<file path="src/rtl/mseq_pkg.sv">
// mseq_pkg: shared definitions for the m-sequence generator bank.
// Holds the control FSM encoding, reference tap masks and the per-channel
// seed derivation (segment MSBs XOR channel index, all-zero forced to 1).
package mseq_pkg;

  typedef enum logic [1:0] {
    StIdle,
    StWarm,
    StRun
  } mseq_state_e;

  // Primitive tap masks (bit k set: state[k] feeds back).
  localparam logic [3:0]  PolyW4  = 4'hC;
  localparam logic [15:0] PolyW16 = 16'hD008;
  localparam logic [31:0] PolyW32 = 32'h8020_0003;

  // msbs holds the top width bits of the segment, zero-extended.
  // An all-zero LFSR would lock up, so a zero seed becomes 1.
  function automatic logic [31:0] mseq_seed(input logic [31:0] msbs,
                                            input logic [31:0] idx,
                                            input int unsigned width);
    logic [31:0] mask;
    logic [31:0] s;
    mask = (width >= 32) ? '1 : ((32'd1 << width) - 32'd1);
    s    = (msbs ^ idx) & mask;
    if (s == '0) begin
      s = 32'd1;
    end
    return s;
  endfunction

endpackage

</file>
<file path="src/rtl/mseq_lfsr_core.sv">
// mseq_lfsr_core: one Fibonacci LFSR channel.
// Ports:
//   clk_i, rst_i  clock, asynchronous active-high reset (state resets to 1)
//   load_i        load seed_i (wins over adv_i)
//   adv_i         shift one step using tap mask poly_i
//   seed_i        seed value
//   poly_i        tap mask, bit k set means state[k] feeds back
//   out_o         current output bit (state MSB)
module mseq_lfsr_core #(
  parameter int unsigned Width = 16
) (
  input  logic             clk_i,
  input  logic             rst_i,
  input  logic             load_i,
  input  logic             adv_i,
  input  logic [Width-1:0] seed_i,
  input  logic [Width-1:0] poly_i,
  output logic             out_o
);

  logic [Width-1:0] state_q;

  always_ff @(posedge clk_i or posedge rst_i) begin
    if (rst_i) begin
      state_q <= {{(Width-1){1'b0}}, 1'b1};
    end else if (load_i) begin
      state_q <= seed_i;
    end else if (adv_i) begin
      state_q <= {state_q[Width-2:0], ^(state_q & poly_i)};
    end
  end

  assign out_o = state_q[Width-1];

endmodule

</file>
<file path="src/rtl/mseq_chaos_bank.sv">
// mseq_chaos_bank: bank of MSEQ_CH m-sequence LFSRs seeded from one wide word.
// Ports:
//   MSEQ_clk, MSEQ_rst    clock, asynchronous active-high reset
//   MSEQ_din/_vld/_rdy    seed word handshake; channel i uses segment i
//   MSEQ_poly             tap mask latched on accept (0 selects DEFAULT_POLY)
//   MSEQ_en               advance enable; low freezes everything but accept
//   MSEQ_dout/_vld        one registered bit per channel per RUN advance
//   MSEQ_wrap             one-cycle pulse when the step count wraps
//   MSEQ_busy             high while discarding warm-up advances
module mseq_chaos_bank
  import mseq_pkg::*;
#(
  parameter int unsigned MSEQ_CH      = 16,
  parameter int unsigned SEG_W        = 16,
  parameter int unsigned LFSR_W       = 16,
  parameter int unsigned WARMUP       = 64,
  parameter logic [31:0] DEFAULT_POLY = 32'h0000_D008
) (
  input  logic                     MSEQ_clk,
  input  logic                     MSEQ_rst,
  input  logic [MSEQ_CH*SEG_W-1:0] MSEQ_din,
  input  logic                     MSEQ_din_vld,
  output logic                     MSEQ_din_rdy,
  input  logic [LFSR_W-1:0]        MSEQ_poly,
  input  logic                     MSEQ_en,
  output logic [MSEQ_CH-1:0]       MSEQ_dout,
  output logic                     MSEQ_dout_vld,
  output logic                     MSEQ_wrap,
  output logic                     MSEQ_busy
);

  localparam logic [LFSR_W-1:0] DefPoly  = DEFAULT_POLY[LFSR_W-1:0];
  // Last count before wrap: 2^LFSR_W - 2, so the wrap lands on 2^LFSR_W - 1 advances.
  localparam logic [LFSR_W-1:0] StepLast = {{(LFSR_W-1){1'b1}}, 1'b0};
  localparam bit                NoWarm   = (WARMUP == 0);
  localparam logic [9:0]        WarmLast = NoWarm ? 10'd0 : 10'(WARMUP - 1);

  mseq_state_e         state_q;
  logic                rdy_q;
  logic                busy_q;
  logic [MSEQ_CH-1:0]  dout_q;
  logic                vld_q;
  logic                wrap_q;
  logic [LFSR_W-1:0]   poly_q;
  logic [9:0]          warm_q;
  logic [LFSR_W-1:0]   step_q;

  logic                accept;
  logic                advance;
  logic                step_hit;
  logic [LFSR_W-1:0]   step_nxt;
  logic [MSEQ_CH-1:0]  lfsr_out;
  logic                unused_din;

  // Only the top LFSR_W bits of each segment seed a channel.
  assign unused_din = ^MSEQ_din;

  always_comb begin
    accept   = MSEQ_din_vld & rdy_q;
    // Reseed takes priority: no advance in an accept cycle.
    advance  = MSEQ_en & ~accept & (state_q != StIdle);
    step_hit = (step_q == StepLast);
    step_nxt = step_hit ? '0 : step_q + 1'b1;
  end

  for (genvar i = 0; i < MSEQ_CH; i++) begin : g_ch
    logic [31:0] msbs;
    logic [31:0] seed_full;
    logic        unused_seed_hi;

    always_comb begin
      msbs = '0;
      msbs[LFSR_W-1:0] = MSEQ_din[i*SEG_W+SEG_W-1 -: LFSR_W];
    end

    assign seed_full      = mseq_seed(msbs, 32'(i), LFSR_W);
    assign unused_seed_hi = ^(seed_full >> LFSR_W);

    mseq_lfsr_core #(
      .Width (LFSR_W)
    ) u_core (
      .clk_i  (MSEQ_clk),
      .rst_i  (MSEQ_rst),
      .load_i (accept),
      .adv_i  (advance),
      .seed_i (seed_full[LFSR_W-1:0]),
      .poly_i (poly_q),
      .out_o  (lfsr_out[i])
    );
  end

  always_ff @(posedge MSEQ_clk or posedge MSEQ_rst) begin
    if (MSEQ_rst) begin
      state_q <= StIdle;
      rdy_q   <= 1'b0;
      busy_q  <= 1'b0;
      dout_q  <= '0;
      vld_q   <= 1'b0;
      wrap_q  <= 1'b0;
      poly_q  <= DefPoly;
      warm_q  <= '0;
      step_q  <= '0;
    end else begin
      vld_q  <= 1'b0;
      wrap_q <= 1'b0;
      if (state_q == StIdle) begin
        rdy_q <= 1'b1;
      end
      if (accept) begin
        poly_q <= (MSEQ_poly == '0) ? DefPoly : MSEQ_poly;
        warm_q <= '0;
        step_q <= '0;
        if (NoWarm) begin
          state_q <= StRun;
          busy_q  <= 1'b0;
          rdy_q   <= 1'b1;
        end else begin
          state_q <= StWarm;
          busy_q  <= 1'b1;
          rdy_q   <= 1'b0;
        end
      end else if (MSEQ_en) begin
        unique case (state_q)
          StIdle: ;
          StWarm: begin
            warm_q <= warm_q + 1'b1;
            step_q <= step_nxt;
            wrap_q <= step_hit;
            if (warm_q == WarmLast) begin
              state_q <= StRun;
              busy_q  <= 1'b0;
              rdy_q   <= 1'b1;
            end
          end
          StRun: begin
            step_q <= step_nxt;
            wrap_q <= step_hit;
            dout_q <= lfsr_out;
            vld_q  <= 1'b1;
          end
          default: state_q <= StIdle;
        endcase
      end
    end
  end

  assign MSEQ_din_rdy  = rdy_q;
  assign MSEQ_busy     = busy_q;
  assign MSEQ_dout     = dout_q;
  assign MSEQ_dout_vld = vld_q;
  assign MSEQ_wrap     = wrap_q;

endmodule

</file>
<file path="config.mk">
export PLATFORM = ihp-sg13g2
export DESIGN_NAME = mseq_chaos_bank
export DESIGN_NICKNAME = d
export VERILOG_FILES = /design/src/rtl/mseq_pkg.sv /design/src/rtl/mseq_lfsr_core.sv /design/src/rtl/mseq_chaos_bank.sv
export SDC_FILE = /design/constraint.sdc
export NUM_CORES = 1
export LEC_CHECK = 0
export BUFFER_PORTS_ARGS = -buffer_cell sg13g2_buf_4
export CAP_MARGIN = 20
export CORE_AREA = 17 17 356 359
export CTS_BUF_LIST = sg13g2_buf_2 sg13g2_buf_4 sg13g2_buf_8
export CTS_CLUSTER_SIZE = 7
export DETAILED_ROUTE_END_ITERATION = 7
export DIE_AREA = 0 0 373 376
export HOLD_SLACK_MARGIN = 0.08
export SLEW_MARGIN = 20
export SYNTH_ARGS = -nofsm -noshare
export SYNTH_HDL_FRONTEND = slang
export SYNTH_SLANG_ARGS = --single-unit
</file>
<file path="constraint.sdc">
create_clock -name MSEQ_clk -period 5.33 [get_ports MSEQ_clk]
set_input_delay 0.2665 -clock MSEQ_clk [delete_from_list [all_inputs] [get_ports MSEQ_clk]]
set_output_delay 0.2665 -clock MSEQ_clk [all_outputs]
set_load 0.05 [all_outputs]
</file>
==> results.ini, run 1 <==
[status]
outcome = finished clean

[timing]
finalSetupViolCount = 0
hold_violations = 0
finalMaxSlewViolations = 0
relSlewSlack_pct = 77.3
fin_crit_ps = 2230
fanout_violations = 0
rsz0062_at_grt = no
final.setup_skew_ps = 10.8
fmax_mhz = 449
tns_ps = 0
setup_ws_ps = 3100
fin_crit_sh_pct = 41.8
worst_slew_pin_slew_ps = 569

[global_route]
grt_overflow_total = 0
antenna_found_initial = 0
gr-usage-all-layers_pct = 8.16
first_global_vias = 17000
grt_pass1_wl_um = 130000
grt_max_degree = 9

[clock_network]
cts_setup_buffers = 0
cts_tree = built
clockRootBuffer = buf_8
numCtsBuffers = 55
clock_path_buffers = 3
clk_transition_reported_paths_ps = 30
cts.sink_count = 320
htree_levels = 3
worstSkewPairLatency_ps = 330

[floorplan]
ios = 296
fp.dieH_um = 376
core_area_mm2 = 0.114
die_w_um = 373
start_util_pct = 30.0
design.die.area_mm2 = 0.140
num_rows = 89
taps = 0

[yosys]
synthMostInstantiatedCell = nand2_1
synth_nets = 2536
yosysTopAreaCellShare_pct = 45.8
synth_area_per_cell_um2 = 15.1
synthTopCellsByArea = dfrbpq_1 46%, xnor2_1 9.6%, nand2_1 9.5%, o21ai_1 6.9%, a21oi_1 6.2%
synthXorXnorAreaFrac_pct = 11.2
ys_types = 28
synth_commonest_cells = 446 x nand2_1, 320 x dfrbpq_1, 261 x o21ai_1, 235 x a21oi_1, 227 x xnor2_1
synthFlopType = dfrbpq_1
synth_area_mm2 = 0.0342
synth_comb_area_leader = simple AND/OR/NAND/NOR gates
synth_mux_area_share_pct = 1.80
synth_area_leader_cell = dfrbpq_1
synth_cells = 2260
synth_compound_area_share_pct = 13.8
yosysSeqAreaShare_pct = 45.8
synthSimpleGateAreaFrac_pct = 22.5
synth_seq_cells = 320
synth.yosys.warnings = 1

[worst_setup_path]
crit_fanout = 8
arrival_ps = 2420
crit_type = reg -> reg
rrSetupSlack_ps = 3100
cpMaxStageDelayCell = dfrbpq_1
critPathMostFrequentCell = buf_1
start_kind = flop
worstPathRequired_ps = 5520
worst_path_largest_cell_delay_ps = 250
crit_family = buffers and inverters
crit_chain = or2_1 > a21oi_1 > buf_1 > buf_1 > buf_1 > buf_1 > buf_1 > buf_1 > buf_1 > nand2_1 > o21ai_1
cp_num_buf_inv = 7
worstSetupEndpointType = flop

[run]
max-cap-violations = 0

[place]
routabilityCongestion = 0.552
dp_hpwl_um = 71800
port_buffers = 295
placed_cell_area_mm2 = 0.0388
place_ws_ps = 3020

[power_and_ir_drop]
power.density_mw_per_mm2 = 255
vdd_ir_drop_max_mv = 8.07
p_leak_nw = 4820

[route]
wl_um = 90000
detail_route.wl_per_cell_um = 33.3
drc_errors = 0
dr_total_vias = 16400
viasPerCell = 6.05
firstDrtPassIters = 4
drtAntennaViolNets = 0
drt_iter0_drc = 839

[layout]
design_area_mm2 = 0.0403
nFillCells = 7372
area_growth_pct = 17.7
final_net_count = 2979
multi_input_area_mm2 = 0.0168
antenna_cells = 0
layout-drive-gt1-share_pct = 13.2
seqCellArea_mm2 = 0.0157

[worst_hold_path]
hp-class = in -> reg

## layout by cell type (no fill, tap or decap), drive strengths merged
| master | count |
|---|---|
| a21o | 2 |
| a21oi | 235 |
| a22oi | 17 |
| and2 | 212 |
| and4 | 2 |
| buf | 610 |
| dfrbpq | 320 |
| dlygate4sd3 | 5 |
| inv | 30 |
| mux2 | 34 |
| nand2 | 447 |
| nand2b | 43 |
| nand3 | 18 |
| nand4 | 28 |
| nor2 | 54 |
| nor2b | 47 |
| nor3 | 20 |
| nor4 | 55 |
| o21ai | 261 |
| or2 | 1 |
| xnor2 | 227 |
| xor2 | 37 |
## worst min-delay path: stages
cell     delay (ps)
buf_4            70
nand3_1          40
nand2_1          40
## logic make-up (layout without fill, tap and decap cells)
family / Yosys count / after routing
muxes: 34 / 34
buffers and inverters: 200 / 645
and+or+nand+nor: 927 / 927
DFF: 320 / 320
AOI/OAI and AO/OA: 515 / 515
xor gates and xnor gates: 264 / 264
## repair_timing
item | 4_1_cts | 5_1_grt
hold buffers | 3 | 2
gates resized for setup | 0 | 0
endpoints found under the hold margin | 3 | 2
## metal layers
layer	global-route usage, %	vias to the layer above	wire length (um)
Metal1	-	8640	-
Metal5	0	-	7
Metal2	18.5	7508	44900
Metal3	14.5	215	43700
Metal4	0	2	1350
## area by class of cell
cell class | count | share of cell area, %
clock inverters | 2 | 0.0270
inverters | 28 | 0.383
flip-flops and latches | 320 | 38.9
clock buffers | 57 | 3.34
multi-input cells | 1740 | 41.8
repair buffers | 558 | 15.5
## power by group
group,internal (mW),total (mW),switching [mW]
clock network,0.787,1.43,0.640
logic,1.72,3.63,1.91
registers,4.65,5.22,0.565
total,7.16,10.3,3.12
## through the flow
step | power, mW | util (%) | hold slack (ps) | std cells
6_report | 10.3 | 35.4 | 120 | 2705
5_1_grt | 10.9 | 35.4 | 80.5 | 2705
4_1_cts | 10.3 | 35.3 | 83.7 | 2703
3_5_place_dp | 8.87 | 34.1 | 287 | 2641
3_3_place_gp | 8.80 | 34.1 | 282 | 2641
2_1_floorplan | 7.83 | - | 270 | 2260
## flip-flops by register name, indices dropped and copies added (netlist names)
name                 cells
MSEQ_busy                1
poly_q                  16
step_q                  16
warm_q                  10
MSEQ_dout_vld            1
MSEQ_dout               16
state_q                  2
MSEQ_wrap                1
MSEQ_din_rdy             1
g_ch.u_core.state_q    256
## path summary, 6_finish.rpt
check | from | to | cells past startpoint
worst max-delay path | state_q[1] | g_ch[2].u_core.state_q[13] | 11
worst min-delay path | MSEQ_din[80] | g_ch[5].u_core.state_q[0] | 3
worst max register to register | state_q[1] | g_ch[2].u_core.state_q[13] | 11
max in group asynchronous | MSEQ_rst | g_ch[0].u_core.state_q[7] | 7
min in group asynchronous | MSEQ_rst | g_ch[9].u_core.state_q[8] | 2
worst min register to register | g_ch[7].u_core.state_q[2] | g_ch[7].u_core.state_q[2] | 2
(Power assumes the default switching activity.)
==> inputs of run 2 (changes only) <==
- clock period: 5.33 -> 1.8 ns (I/O delays scaled with it)
==> results.ini, run 2 (synthesized netlist as in run 1, its figures left out) <==
[status]
outcome = finished clean

[clock_network]
clock_path_buffers = 3
clk_transition_reported_paths_ps = 30
cts_tree = built
cts_resized = 0
numCtsBuffers = 56
cts_hold_buf = 276
clockRootBuffer = buf_8
cts.sink_count = 320
htree_levels = 3
cts_setup_buffers = 0
worstSkewPairLatency_ps = 330

[route]
detail_route.wl_per_cell_um = 31.6
wl_metal2_um = 48300
drc_errors = 0
wl_metal4_um = 2740
firstDrtPassIters = 5
drtAntennaViolNets = 0
routed-wl-metal3_um = 44500
drt_iter0_drc = 1034
viasPerCell = 5.98
dr_total_vias = 18100
wl_um = 95600

[worst_setup_path]
cpMaxStageDelayCell = nand2_1
worstPathRequired_ps = 1990
start_kind = flop
rrSetupSlack_ps = 210
critPathMostFrequentCell = buf_1
crit_chain = nand2_1 > buf_4 > buf_1 > buf_1 > buf_1 > nor2_1 > a21oi_1 > o21ai_1
worst_path_largest_cell_delay_ps = 280
worstSetupEndpointType = flop
arrival_ps = 1780
crit_type = reg -> reg
crit_fanout = 8

[timing]
fin_crit_sh_pct = 88.1
final.setup_skew_ps = 10.6
fanout_violations = 0
relSlewSlack_pct = 84.4
fmax_mhz = 631
hold_violations = 0
whs_ps = 275
worst_slew_pin_slew_ps = 390
finalMaxSlewViolations = 0
rsz0062_at_grt = no
tns_ps = 0
finalSetupViolCount = 0
fin_crit_ps = 1590

[power_and_ir_drop]
vdd_ir_drop_max_mv = 18.7
p_leak_nw = 4640
power.density_mw_per_mm2 = 682

[global_route]
grt_max_degree = 9
grt_overflow_total = 0
antenna_found_initial = 2
first_global_vias = 18700
gr-usage-all-layers_pct = 8.71
grt_pass1_wl_um = 140000

[run]
max-cap-violations = 0

[layout]
regMostFlops = g_ch.u_core.state_q
nFillCells = 6915
largest_register_ffs = 256
layout_commonest_cell = nand2_1
layout-drive-gt1-share_pct = 13.3
antenna_cells = 0
area_growth_pct = 32.2
final_net_count = 3295
mostFrequentLayoutCells = 446 x nand2_1, 320 x dfrbpq_1, 300 x buf_4

[floorplan]
ios = 296
start_util_pct = 30.0
core_area_mm2 = 0.114
taps = 0
design.die.area_mm2 = 0.140
fp.dieH_um = 376
die_w_um = 373
num_rows = 89

[place]
dp_hpwl_um = 72600
port_buffers = 295
routabilityCongestion = 0.565

[worst_hold_path]
hp-class = in -> reg

==> run 2: cell types whose count changed in the layout (fill, tap and decap cells not counted), sizes merged <==
| cell | before | now |
|---|---|---|
| inv | 30 | 32 |
| dlygate4sd3 | 5 | 276 |
| buf | 610 | 654 |
==> run 2: routing by layer <==
metal | part of all wire (%) | GRT usage [%] | vias up
Metal2 | 51 | 20.2 | 8379
Metal1 | - | - | 9283
Metal5 | 0.069 | 0 | -
Metal3 | 47 | 14.9 | 412
Metal4 | 2.9 | 0.115 | 7
==> run 2: worst paths after layout <==
| path | from | cells past startpoint | to |
|---|---|---|---|
| max in group asynchronous | MSEQ_rst | 6 | MSEQ_dout[10] |
| min in group asynchronous | MSEQ_rst | 3 | g_ch[9].u_core.state_q[15] |
| max | MSEQ_din_rdy | 8 | g_ch[14].u_core.state_q[3] |
| max reg2reg | MSEQ_din_rdy | 8 | g_ch[14].u_core.state_q[3] |
| min | MSEQ_din_vld | 4 | poly_q[11] |
| min reg2reg | g_ch[13].u_core.state_q[11] | 2 | g_ch[13].u_core.state_q[11] |
==> run 2: cell type report <==
class | count | area [um^2] | share of cell area [%]
timing repair buffer | 873 | 11200 | 24.7
sequential | 320 | 15700 | 34.7
inverter | 28 | 158 | 0.349
clock inverter | 4 | 29.0 | 0.0642
multi-input combinational | 1740 | 16800 | 37.3
clock buffer | 57 | 1340 | 2.97
==> run 2: where the power goes <==
group / internal [mW] / switching [mW] / total (mW)
sequential: 13.8 / 1.72 / 15.5
combinational: 5.49 / 5.58 / 11.1
clock: 2.34 / 1.92 / 4.26
total: 21.6 / 9.22 / 30.8
==> run 2: through the flow <==
| stage | std cells | worst slack [ps] | cell area, um^2 | power, mW | util, % |
|---|---|---|---|---|---|
| after floorplan | 2260 | 110 | 34200 | 23.1 | - |
| after global placement | 2684 | 246 | 39300 | 26.0 | 34.5 |
| after detailed placement | 2685 | 206 | 39300 | 26.2 | 34.5 |
| after CTS | 3022 | 211 | 45200 | 30.8 | 39.7 |
| after global routing | 3022 | 64.0 | 45200 | 32.6 | 39.7 |
| final | 3022 | 215 | 45200 | 30.8 | 39.7 |
==> run 2: worst max-delay path, delay by kind of cell (launching register included) <==
kind | cells | cell delay [ps]
buffers and inverters | 4 | 750
AOI/OAI and AO/OA | 2 | 130
DFF | 1 | 210
and+or+nand+nor | 2 | 370
